--- src/rtl/imem_loader.sv ---
// Boot loader for the single-cycle processor: receives a length-prefixed, checksummed
// byte stream, writes it into instruction memory word by word, then releases the CPU.
module imem_loader #(
    parameter int DATA_W    = 32,
    parameter int ADDR_W    = 8,
    parameter int NUM_WORDS = 256
) (
    input  logic              clk,
    input  logic              rst,
    input  logic              in_valid,
    input  logic [7:0]        in_byte,
    output logic              in_ready,
    input  logic              load_req,
    output logic              imem_we,
    output logic [ADDR_W-1:0] imem_addr,
    output logic [DATA_W-1:0] imem_wdata,
    output logic              cpu_rst,
    output logic              done,
    output logic              error,
    output logic [31:0]       run_cycles
);

    localparam int BPW    = DATA_W / 8;
    localparam int BIDX_W = (BPW > 1) ? $clog2(BPW) : 1;
    localparam logic [BIDX_W-1:0] LAST_BYTE   = BIDX_W'(BPW - 1);
    localparam logic [16:0]       MAX_WORDS_L = 17'(NUM_WORDS);

    typedef enum logic [2:0] {
        S_LEN_LO,
        S_LEN_HI,
        S_DATA,
        S_CHK,
        S_RUN,
        S_ERR
    } state_t;

    state_t              state_q, state_d;
    logic [15:0]         len_q, len_d;
    logic [15:0]         word_idx_q, word_idx_d;
    logic [BIDX_W-1:0]   byte_idx_q, byte_idx_d;
    logic [7:0]          csum_q, csum_d;
    logic [DATA_W-1:0]   word_buf_q, word_buf_d;
    logic                imem_we_q, imem_we_d;
    logic [ADDR_W-1:0]   imem_addr_q, imem_addr_d;
    logic [DATA_W-1:0]   imem_wdata_q, imem_wdata_d;
    logic [31:0]         run_cycles_q, run_cycles_d;

    logic                xfer;
    logic [15:0]         len_full;
    logic                word_last;
    logic [DATA_W-1:0]   word_merged;

    // Incoming byte lands in the lane selected by the byte index (little-endian).
    generate
        for (genvar gi = 0; gi < BPW; gi++) begin : g_lane
            assign word_merged[gi*8 +: 8] =
                (byte_idx_q == BIDX_W'(gi)) ? in_byte : word_buf_q[gi*8 +: 8];
        end
    endgenerate

    assign xfer      = in_valid & in_ready;
    assign len_full  = {in_byte, len_q[7:0]};
    assign word_last = (word_idx_q == (len_q - 16'd1));

    always_comb begin
        state_d      = state_q;
        len_d        = len_q;
        word_idx_d   = word_idx_q;
        byte_idx_d   = byte_idx_q;
        csum_d       = csum_q;
        word_buf_d   = word_buf_q;
        imem_we_d    = 1'b0;
        imem_addr_d  = imem_addr_q;
        imem_wdata_d = imem_wdata_q;
        run_cycles_d = run_cycles_q;
        in_ready     = 1'b0;

        case (state_q)
            S_LEN_LO: begin
                in_ready = 1'b1;
                if (xfer) begin
                    len_d[7:0] = in_byte;
                    csum_d     = csum_q ^ in_byte;
                    state_d    = S_LEN_HI;
                end
            end
            S_LEN_HI: begin
                in_ready = 1'b1;
                if (xfer) begin
                    len_d  = len_full;
                    csum_d = csum_q ^ in_byte;
                    if ({1'b0, len_full} > MAX_WORDS_L) begin
                        state_d = S_ERR;
                    end else if (len_full == 16'd0) begin
                        state_d = S_CHK;
                    end else begin
                        state_d = S_DATA;
                    end
                end
            end
            S_DATA: begin
                in_ready = 1'b1;
                if (xfer) begin
                    csum_d     = csum_q ^ in_byte;
                    word_buf_d = word_merged;
                    if (byte_idx_q == LAST_BYTE) begin
                        byte_idx_d   = '0;
                        imem_we_d    = 1'b1;
                        imem_addr_d  = word_idx_q[ADDR_W-1:0];
                        imem_wdata_d = word_merged;
                        word_idx_d   = word_idx_q + 16'd1;
                        if (word_last) begin
                            state_d = S_CHK;
                        end
                    end else begin
                        byte_idx_d = byte_idx_q + BIDX_W'(1);
                    end
                end
            end
            S_CHK: begin
                in_ready = 1'b1;
                if (xfer) begin
                    state_d = (in_byte == csum_q) ? S_RUN : S_ERR;
                end
            end
            S_RUN: begin
                if (run_cycles_q != 32'hFFFF_FFFF) begin
                    run_cycles_d = run_cycles_q + 32'd1;
                end
            end
            default: begin
            end
        endcase

        // Restart wipes everything the previous load accumulated; memory address/data just hold.
        if ((state_q == S_RUN || state_q == S_ERR) && load_req) begin
            state_d      = S_LEN_LO;
            len_d        = '0;
            word_idx_d   = '0;
            byte_idx_d   = '0;
            csum_d       = '0;
            word_buf_d   = '0;
            run_cycles_d = '0;
        end
    end

    always_ff @(posedge clk or negedge rst) begin
        if (!rst) begin
            state_q      <= S_LEN_LO;
            len_q        <= '0;
            word_idx_q   <= '0;
            byte_idx_q   <= '0;
            csum_q       <= '0;
            word_buf_q   <= '0;
            imem_we_q    <= 1'b0;
            imem_addr_q  <= '0;
            imem_wdata_q <= '0;
            run_cycles_q <= '0;
        end else begin
            state_q      <= state_d;
            len_q        <= len_d;
            word_idx_q   <= word_idx_d;
            byte_idx_q   <= byte_idx_d;
            csum_q       <= csum_d;
            word_buf_q   <= word_buf_d;
            imem_we_q    <= imem_we_d;
            imem_addr_q  <= imem_addr_d;
            imem_wdata_q <= imem_wdata_d;
            run_cycles_q <= run_cycles_d;
        end
    end

    assign imem_we    = imem_we_q;
    assign imem_addr  = imem_addr_q;
    assign imem_wdata = imem_wdata_q;
    assign run_cycles = run_cycles_q;
    assign cpu_rst    = (state_q == S_RUN);
    assign done       = (state_q == S_RUN);
    assign error      = (state_q == S_ERR);

endmodule

--- config.mk ---
export PLATFORM = ihp-sg13g2
export DESIGN_NAME = imem_loader
export DESIGN_NICKNAME = d
export VERILOG_FILES = /design/src/rtl/imem_loader.sv
export SDC_FILE = /design/constraint.sdc
export NUM_CORES = 1
export LEC_CHECK = 0
export BUFFER_PORTS_ARGS = -buffer_cell sg13g2_buf_2
export CAP_MARGIN = 20
export CORE_AREA = 20 20 250 208
export CTS_BUF_LIST = sg13g2_buf_2 sg13g2_buf_4 sg13g2_buf_8
export DETAILED_ROUTE_END_ITERATION = 8
export DIE_AREA = 0 0 270 228
export SYNTH_ARGS = -nofsm -noshare
export SYNTH_HDL_FRONTEND = slang
export SYNTH_SLANG_ARGS = --single-unit
--- constraint.sdc ---
create_clock -name clk -period 1.7 [get_ports clk]
set_clock_uncertainty 0.2 [all_clocks]
set_input_delay 0.17 -clock clk [delete_from_list [all_inputs] [get_ports clk]]
set_output_delay 0.17 -clock clk [all_outputs]
set_load 0.02 [all_outputs]
==> results.sh, run 1 <==
export IMPL_status="finished with violations"
export IMPL_violations="max-fanout violations"
export IMPL_area_growth_pct=21.82
export IMPL_min_period_ns=1.627
export IMPL_busiest_layer="Metal2"
export IMPL_place_area_mm2=0.01374
export IMPL_drtIter0Drc=229
export IMPL_start_util_pct=29.58
export IMPL_drt_wl_total_mm=24.88
export IMPL_criticalPathCategory="reg -> reg"
export IMPL_p_leak_nw=1793
export IMPL_holdWs_ns=0.03300
export IMPL_multi_input_area_mm2=0.005104
export IMPL_drive_gt1_share_pct=19.48
export IMPL_cts_root_buf="buf_8"
export IMPL_seq_area_mm2=0.006956
export IMPL_hold_viol_final=0
export IMPL_yosysWarningCount=1
export IMPL_worstPathRequired_ns=1.69
export IMPL_clk_pin_slew_ns=0.03
export IMPL_synth_avg_cell_area_um2=18.14
export IMPL_antenna_found_initial=0
export IMPL_drv_fanout=1
export IMPL_fin_crit_sh_pct=95.69
export IMPL_dpl_worst_slack_ns=-0.01324
export IMPL_grt_overflow=0
export IMPL_syn_nets=705
export IMPL_cp_cell_sequence="and4_1, nand4_1, buf_2, nor2_1, nand3b_1, buf_4, nor3_1, xnor2_1, nor2_1"
export IMPL_die_area_mm2=0.06156
export IMPL_worstMarginPinSlew_ns=0.3693
export IMPL_synth_cell_types=33
export IMPL_grt_pass1_vias=5639
export IMPL_die_h_um=228
export IMPL_cts_sinks=142
export IMPL_grtUsagemetal4_pct=0
export IMPL_synth_seq_area_share_pct=55.33
export IMPL_synth_top_area_share_pct=55.33
export IMPL_io_pins=89
export IMPL_num_rows=49
export IMPL_grt_use_metal3_pct=9.994
export IMPL_start_kind="flip-flop"
export IMPL_tap_cells=0
export IMPL_grt_usage_pct=5.345
export IMPL_finalInstanceArea_mm2=0.01532
export IMPL_wl_per_cell_um=27.08
export IMPL_maxCapViolCount=0
export IMPL_p_per_area_mw_per_mm2=671.1
export IMPL_antenna_cells=0
export IMPL_place_gp_congestion=0.5258
export IMPL_total_power_mw=10.28
export IMPL_layout_common_cells="dfrbpq_1, buf_1, buf_2, nand2_1, nor2_1"
export IMPL_first_pass_iters=4
export IMPL_vdd_drop_max_mv=11.62
export IMPL_final_common_cell="dfrbpq_1"
export IMPL_cts_tree="done"
export IMPL_slowest_stage="dfrbpq_1"
export IMPL_setup_viol=0
export IMPL_detailed_place_hpwl_mm=18.61
export IMPL_syn_cell_area_mm2=0.01257
export IMPL_gr_usage_metal2_pct=11.50
export IMPL_grt_pass1_wl_mm=38.16
export IMPL_hold_path_class="in -> reg"
export IMPL_ys_top_cells_by_area="dfrbpq_1, mux2_1, xor2_1, nand2_1, nor2_1"
export IMPL_cpPeakStageDelay_ns=0.20
export IMPL_num_vias=5338
export IMPL_ant_nets=0
export IMPL_viasPerCell=5.808
export IMPL_path_max_fanout=7
export IMPL_cts_buffers=49
export IMPL_coreArea_mm2=0.04250
export IMPL_clockBufferDepth=3
export IMPL_grt_max_degree=17
export IMPL_slew_headroom_pct=85.27
export IMPL_fillers=2637
export IMPL_clock_fmax_ghz=0.6147
export IMPL_endpoint_kind="flip-flop"
export IMPL_slew_violations=0
export IMPL_clock_latency_ns=0.31
export IMPL_worst_slack_ns=0.07325
export IMPL_route_detailed_drc=0
export IMPL_synth_top_area_cell="dfrbpq_1"
export IMPL_h_tree_depth=5
export IMPL_finalNetCount=919
export IMPL_die_w_um=270
export IMPL_critPathArrivalTime_ns=1.61
export IMPL_port_buffers=88
export IMPL_syn_inst=693
export IMPL_ys_ff_latch=142
export IMPL_cpMostUsedCell="nor2_1"
final timing paths:
kind	slack, ns	startpoint	cells after the start	endpoint
max	0.07	run_cycles[3]	9	run_cycles[25]
min	0.03	in_byte[0]	4	word_buf_q[0]
max reg2reg	0.07	run_cycles[3]	9	run_cycles[25]
min reg2reg	0.09	word_buf_q[10]	2	word_buf_q[10]
max in group asynchronous	0.88	rst	3	imem_wdata[9]
min in group asynchronous	0.07	rst	2	run_cycles[14]
layer usage:
| layer | vias up | wire [µm] |
|---|---|---|
| Metal3 | 52 | 12750 |
| Metal1 | 2865 | - |
| Metal4 | 0 | 349 |
| Metal5 | - | 0 |
| Metal2 | 2421 | 11780 |
cells by family (layout without fill, tap and decap cells):
kind of cell / after synthesis / in the layout / synth area share [%]
flip-flops: 142 / 142 / 55.33
XOR/XNOR: 74 / 74 / 8.544
multiplexers: 45 / 45 / 6.653
buffers and inverters: 82 / 308 / 4.705
AO/OA/AOI/OAI: 73 / 73 / 5.542
AND/OR/NAND/NOR: 277 / 277 / 19.22
power breakdown:
group,total [mW],internal [mW],switching [mW]
Sequential,5.17,4.99,0.176
Clock,3.24,2.13,1.10
Combinational,1.87,0.836,1.04
metrics by stage:
stage / TNS [ns] / util [%] / instances
after CTS: 0 / 35.57 / 905
final: 0 / 36.04 / 919
after global routing: -0.1760 / 36.04 / 919
after global placement: 0 / 32.32 / 832
after floorplan: 0 / - / 693
after detailed placement: -0.02576 / 32.32 / 832
registers in the layout (all words and copies together), names as in the netlist:
| name | flops |
|---|---|
| imem_wdata | 32 |
| run_cycles | 32 |
| word_buf_q | 24 |
| len_q | 16 |
| word_idx_q | 16 |
| csum_q | 8 |
| imem_addr | 8 |
| state_q | 3 |
| byte_idx_q | 2 |
| imem_we | 1 |
synth_stat cells:
master	instances
a21oi_1	34
a21oi_2	1
a221oi_1	5
a22oi_1	1
and2_1	11
and3_1	3
and4_1	7
buf_1	45
buf_2	5
buf_4	1
buf_8	2
dfrbpq_1	142
inv_1	29
mux2_1	44
mux4_1	1
nand2_1	81
nand2b_1	9
nand2b_2	2
nand3_1	24
nand3b_1	3
nand4_1	14
nor2_1	69
nor2_2	1
nor2b_1	9
nor2b_2	1
nor3_1	22
nor4_1	7
nor4_2	4
o21ai_1	32
or2_1	7
or3_1	3
xnor2_1	33
xor2_1	41
worst max-delay path, delay by kind of cell (launching register included):
family | cells | cell delay, ns
simple gates | 6 | 0.74
buf+inv | 2 | 0.26
flops | 1 | 0.20
xor+xnor | 1 | 0.12
what timing repair did:
item	in CTS	in global routing
endpoints found under the hold margin	21	0
pin swaps	4	12
hold buffers	6	0
setup buffers	4	14
resized for setup	2	19
setup endpoints to repair	3	66
cell type report:
cell class                      count  share of cell area (%)
Sequential cell                   142                   45.42
Multi-Input combinational cell    469                   33.33
Timing Repair Buffer              216                   12.18
Clock buffer                       49                   7.546
Inverter                           29                   1.031
Clock inverter                     14                  0.4976
Power figures use the tool's default switching activity.
==> run 2: changes to the inputs <==
Settings changed: CELL_PAD_IN_SITES_DETAIL_PLACEMENT set to 1, CELL_PAD_IN_SITES_GLOBAL_PLACEMENT set to 1, PLACE_DENSITY_LB_ADDON set to 0.1.
==> results.sh, run 2 (synthesis gave the netlist of run 1 again) <==
export IMPL_drt_wl_total_mm=27.93
export IMPL_wl_per_cell_um=29.91
export IMPL_final_common_cell="dfrbpq_1"
export IMPL_status="finished with violations"
export IMPL_drv_fanout=1
export IMPL_clock_latency_ns=0.30
export IMPL_hold_viol_final=0
export IMPL_r2r_setup_slack_ns=0.07
export IMPL_start_util_pct=29.58
export IMPL_rsz0062_at_grt="true"
export IMPL_grtUsagemetal4_pct=0
export IMPL_detailed_place_hpwl_mm=21.23
export IMPL_die_area_mm2=0.06156
export IMPL_clockPowerShare_pct=31.2
export IMPL_coreArea_mm2=0.04250
export IMPL_busiest_layer="Metal2"
export IMPL_p_seq_share_pct=49.8
export IMPL_vdd_drop_max_mv=11.08
export IMPL_worstMarginPinSlew_ns=0.4103
export IMPL_criticalPathCategory="reg -> reg"
export IMPL_tap_cells=0
export IMPL_finalNetCount=934
export IMPL_cts_root_buf="buf_8"
export IMPL_antenna_cells=0
export IMPL_finalSetupTns_ns=0
export IMPL_clock_fmax_ghz=0.6138
export IMPL_p_leak_nw=1695
export IMPL_first_pass_iters=4
export IMPL_drtIter0Drc=185
export IMPL_die_h_um=228
export IMPL_setup_viol=0
export IMPL_io_pins=89
export IMPL_grt_use_metal3_pct=9.983
export IMPL_grt_pass1_wl_mm=43.12
export IMPL_worstPathRequired_ns=1.68
export IMPL_antenna_found_initial=0
export IMPL_clockBufferDepth=3
export IMPL_die_w_um=270
export IMPL_fin_crit_sh_pct=95.83
export IMPL_grt_usage_pct=6.088
export IMPL_slew_headroom_pct=83.64
export IMPL_p_int_mw=7.987
export IMPL_p_sw_mw=2.344
export IMPL_p_comb_share_pct=18.9
export IMPL_final_util_pct=36.54
export IMPL_cts_buffers=49
export IMPL_h_tree_depth=5
export IMPL_slew_violations=0
export IMPL_cts_sinks=142
export IMPL_grt_overflow=0
export IMPL_holdPathEnd="run_cycles[29]"
export IMPL_min_from="load_req"
export IMPL_r2r_start="run_cycles[13]"
export IMPL_grt_max_degree=17
export IMPL_area_growth_pct=23.52
export IMPL_hold_path_class="in -> reg"
export IMPL_endpoint_kind="flip-flop"
export IMPL_r2r_end="run_cycles[10]"
export IMPL_slowest_stage="dfrbpq_2"
export IMPL_drive_gt1_share_pct=20.66
export IMPL_viasPerCell=5.767
export IMPL_start_kind="flip-flop"
export IMPL_gr_usage_metal2_pct=14.90
export IMPL_cts_tree="done"
export IMPL_p_per_area_mw_per_mm2=665.4
export IMPL_cpPeakStageDelay_ns=0.19
export IMPL_cp_cell_sequence="and3_1, nand4_1, buf_2, nor4_2, buf_2, buf_1, a21oi_2, nand4_1, xor2_1, nor2_1"
export IMPL_maxCapViolCount=0
export IMPL_swShare_pct=22.68
export IMPL_violations="max-fanout violations"
export IMPL_port_buffers=88
export IMPL_clk_pin_slew_ns=0.02
export IMPL_hold_path_depth=3
export IMPL_min_period_ns=1.629
export IMPL_ant_nets=0
export IMPL_num_vias=5386
export IMPL_grt_pass1_vias=6038
export IMPL_route_detailed_drc=0
export IMPL_num_rows=49
export IMPL_r2r_cells=10
export IMPL_layout_common_cells="dfrbpq_1, buf_1, buf_2, nand2_1, nor2_1"
export IMPL_path_max_fanout=5
export IMPL_critPathArrivalTime_ns=1.61
export IMPL_place_gp_congestion=0.5063
==> run 2: cell types whose count changed in the layout (fill, tap and decap cells not counted), sizes merged <==
cell         before  now
buf             259  275
dlygate4sd3       5    4
==> run 2: area by class of cell <==
class,count,area [µm²]
fill,2951,26970
sequential,142,6965
multi-input combinational,469,5108
timing repair buffer,231,2067
clock buffer,49,1156
inverter,29,157.9
clock inverter,14,76.20
==> run 2: repair_timing <==
item                                    CTS  global route
endpoints found under the setup margin   15            38
gates resized for setup                   5            24
pin swaps                                 4            17
setup buffers                             4            16
hold buffers                              5             0
hold endpoints to repair                 19             0
==> run 2: worst max-delay path by stage <==
stage | start | to | slack (ns)
global route | run_cycles[13] | run_cycles[10] | -0.05
finish | run_cycles[13] | run_cycles[10] | 0.07
global placement | run_cycles[15] | run_cycles[10] | 0.02
CTS | run_cycles[15] | run_cycles[24] | 0.0001
detailed placement | state_q[2] | run_cycles[19] | -0.11
floorplan | run_cycles[1] | run_cycles[19] | 0.02
==> run 2: critical path: cells and delay by family, from the launching register on <==
kind | cells | cell delay [ns]
AO/OA/AOI/OAI | 1 | 0.09
XOR/XNOR | 1 | 0.12
buffers and inverters | 3 | 0.36
flip-flops | 1 | 0.19
AND/OR/NAND/NOR | 5 | 0.56
==> run 2: layer usage <==
layer,vias to the layer above,wire length (µm)
Metal2,2435,15140
Metal4,2,287
Metal5,-,3
Metal3,33,12500
Metal1,2916,-
==> run 2: stage by stage <==
step	area (µm²)	power (mW)	hold WS (ns)	instances	worst slack, ns
after floorplan	12570	6.445	0.05184	693	0.02194
after global placement	13920	7.003	0.08281	845	0.01515
after detailed placement	13930	7.054	0.08644	847	-0.1075
after CTS	15280	10.34	0.04265	918	0.0001164
after global routing	15530	10.81	0.04878	934	-0.05075
final	15530	10.33	0.03861	934	0.07088
==> run 2: power groups by stage <==
stage | clock (mW) | sequential [mW] | combinational, mW
floorplan | 0 | 5.17 | 1.27
global placement | 0 | 5.18 | 1.83
detailed placement | 0 | 5.18 | 1.87
CTS | 3.30 | 5.14 | 1.90
global route | 3.46 | 5.17 | 2.18
finish | 3.23 | 5.15 | 1.96
==> run 3: changes to the inputs <==
Clock period 1.7 ns to 2 ns, I/O delays scaled along.
==> results.sh, run 3 (synthesis gave the netlist of run 1 again) <==
export IMPL_drtIter0Drc=148
export IMPL_die_area_mm2=0.06156
export IMPL_crit_family="simple AND/OR/NAND/NOR gates"
export IMPL_route_metal4_wl_um=152
export IMPL_drive_gt1_share_pct=17.83
export IMPL_viasPerCell=6.045
export IMPL_status="finished with violations"
export IMPL_antenna_found_initial=0
export IMPL_grt_max_degree=17
export IMPL_dpl_worst_slack_ns=0.05846
export IMPL_violations="max-fanout violations"
export IMPL_cpMostUsedCell="nor2_1"
export IMPL_first_pass_iters=5
export IMPL_final_common_cell="dfrbpq_1"
export IMPL_drt_wl_total_mm=27.39
export IMPL_p_per_area_mw_per_mm2=575.3
export IMPL_detailed_place_hpwl_mm=20.45
export IMPL_ant_nets=0
export IMPL_hold_path_depth=2
export IMPL_finalSetupTns_ns=0
export IMPL_r2r_setup_slack_ns=0.18
export IMPL_worstPathRequired_ns=1.98
export IMPL_num_vias=5356
export IMPL_slowest_stage="nand4_1"
export IMPL_slew_headroom_pct=77.65
export IMPL_cts_tree="done"
export IMPL_placed_cells=808
export IMPL_worst_slack_ns=0.1821
export IMPL_drv_fanout=1
export IMPL_criticalPathCategory="reg -> reg"
export IMPL_clockBufferDepth=3
export IMPL_holdPathEnd="word_buf_q[6]"
export IMPL_slew_violations=0
export IMPL_wl_metal3_mm=12.66
export IMPL_clock_latency_ns=0.30
export IMPL_fin_cells=886
export IMPL_antenna_cells=0
export IMPL_critPathBufInv=3
export IMPL_die_w_um=270
export IMPL_grt_pass1_vias=5915
export IMPL_r2r_end="run_cycles[22]"
export IMPL_clk_pin_slew_ns=0.03
export IMPL_vdd_drop_max_mv=5.948
export IMPL_area_growth_pct=19.54
export IMPL_grt_usage_pct=5.979
export IMPL_r2r_cells=10
export IMPL_crit_cells=10
export IMPL_finalNetCount=886
export IMPL_layout_common_cells="dfrbpq_1, buf_2, nand2_1, buf_1, nor2_1"
export IMPL_cts_sinks=142
export IMPL_hold_viol_final=0
export IMPL_num_rows=49
export IMPL_grt_overflow=0
export IMPL_top_layer="Metal5"
export IMPL_path_max_fanout=6
export IMPL_place_gp_congestion=0.5092
export IMPL_clock_fmax_ghz=0.5501
export IMPL_worstMarginPinSlew_ns=0.5604
export IMPL_r2r_start="run_cycles[13]"
export IMPL_cp_cell_sequence="and3_1, nand4_1, nor4_2, buf_2, nand3b_1, buf_4, buf_1, nor2_1, xnor2_1, nor2_1"
export IMPL_holdWs_ns=0.08946
export IMPL_h_tree_depth=5
export IMPL_endpoint_kind="flip-flop"
export IMPL_route_detailed_drc=0
export IMPL_setup_viol=0
export IMPL_coreArea_mm2=0.04250
export IMPL_port_buffers=88
export IMPL_start_util_pct=29.58
export IMPL_min_from="word_buf_q[6]"
export IMPL_maxCapViolCount=0
export IMPL_cts_buffers=49
export IMPL_hold_path_class="reg -> reg"
export IMPL_p_leak_nw=1727
export IMPL_die_h_um=228
export IMPL_min_period_ns=1.818
export IMPL_io_pins=89
export IMPL_wl_per_cell_um=30.92
export IMPL_drt_metal2_wl_mm=14.55
export IMPL_rsz0062_at_grt="false"
export IMPL_cpPeakStageDelay_ns=0.30
export IMPL_critPathArrivalTime_ns=1.80
export IMPL_start_kind="flip-flop"
export IMPL_total_power_mw=8.646
export IMPL_tap_cells=0
export IMPL_cts_root_buf="buf_8"
export IMPL_fin_crit_sh_pct=90.89
export IMPL_grt_pass1_wl_mm=42.47
-- run 3: final cells by class --
| type | instances | area, µm² |
|---|---|---|
| inverters | 29 | 157.9 |
| clock buffers | 49 | 1156 |
| clock inverters | 14 | 76.20 |
| flip-flops and latches | 142 | 6956 |
| multi-input cells | 469 | 5031 |
| repair buffers | 183 | 1651 |
| fillers | 2952 | 27470 |
-- run 3: per-stage QoR --
stage / util (%) / instance area, µm²
5_1_grt: 35.36 / 15030
6_report: 35.36 / 15030
2_1_floorplan: - / 12570
4_1_cts: 35.24 / 14980
3_5_place_dp: 31.92 / 13560
3_3_place_gp: 31.92 / 13560
-- run 3: repair_timing --
item                                    in CTS  in global routing
hold endpoints to repair                    30                  0
hold buffers                                11                  0
endpoints found under the setup margin       0                 22
setup buffers                                0                  4
gates resized for setup                      0                  2
-- run 3: metal layers --
metal	vias to the layer above	GRT usage, %
Metal5	-	0
Metal4	5	0
Metal3	27	10.01
Metal2	2530	14.37
Metal1	2794	-
-- run 3: report_power, final --
| group | switching [mW] | internal [mW] |
|---|---|---|
| registers | 0.178 | 4.24 |
| clock network | 0.949 | 1.81 |
| logic | 0.830 | 0.631 |
| total | 1.96 | 6.69 |
-- run 3: how the worst max path moves through the flow --
stage	start	end
2_1_floorplan	run_cycles[1]	run_cycles[19]
3_3_place_gp	run_cycles[13]	run_cycles[25]
3_5_place_dp	run_cycles[13]	run_cycles[24]
4_1_cts	run_cycles[13]	run_cycles[24]
5_1_grt	in_valid	word_idx_q[10]
6_report	run_cycles[13]	run_cycles[22]
-- run 3: worst min-delay path: stages, from the launching register on --
cell	delay [ns]
dfrbpq_1	0.17
nand2_1	0.04
o21ai_1	0.05
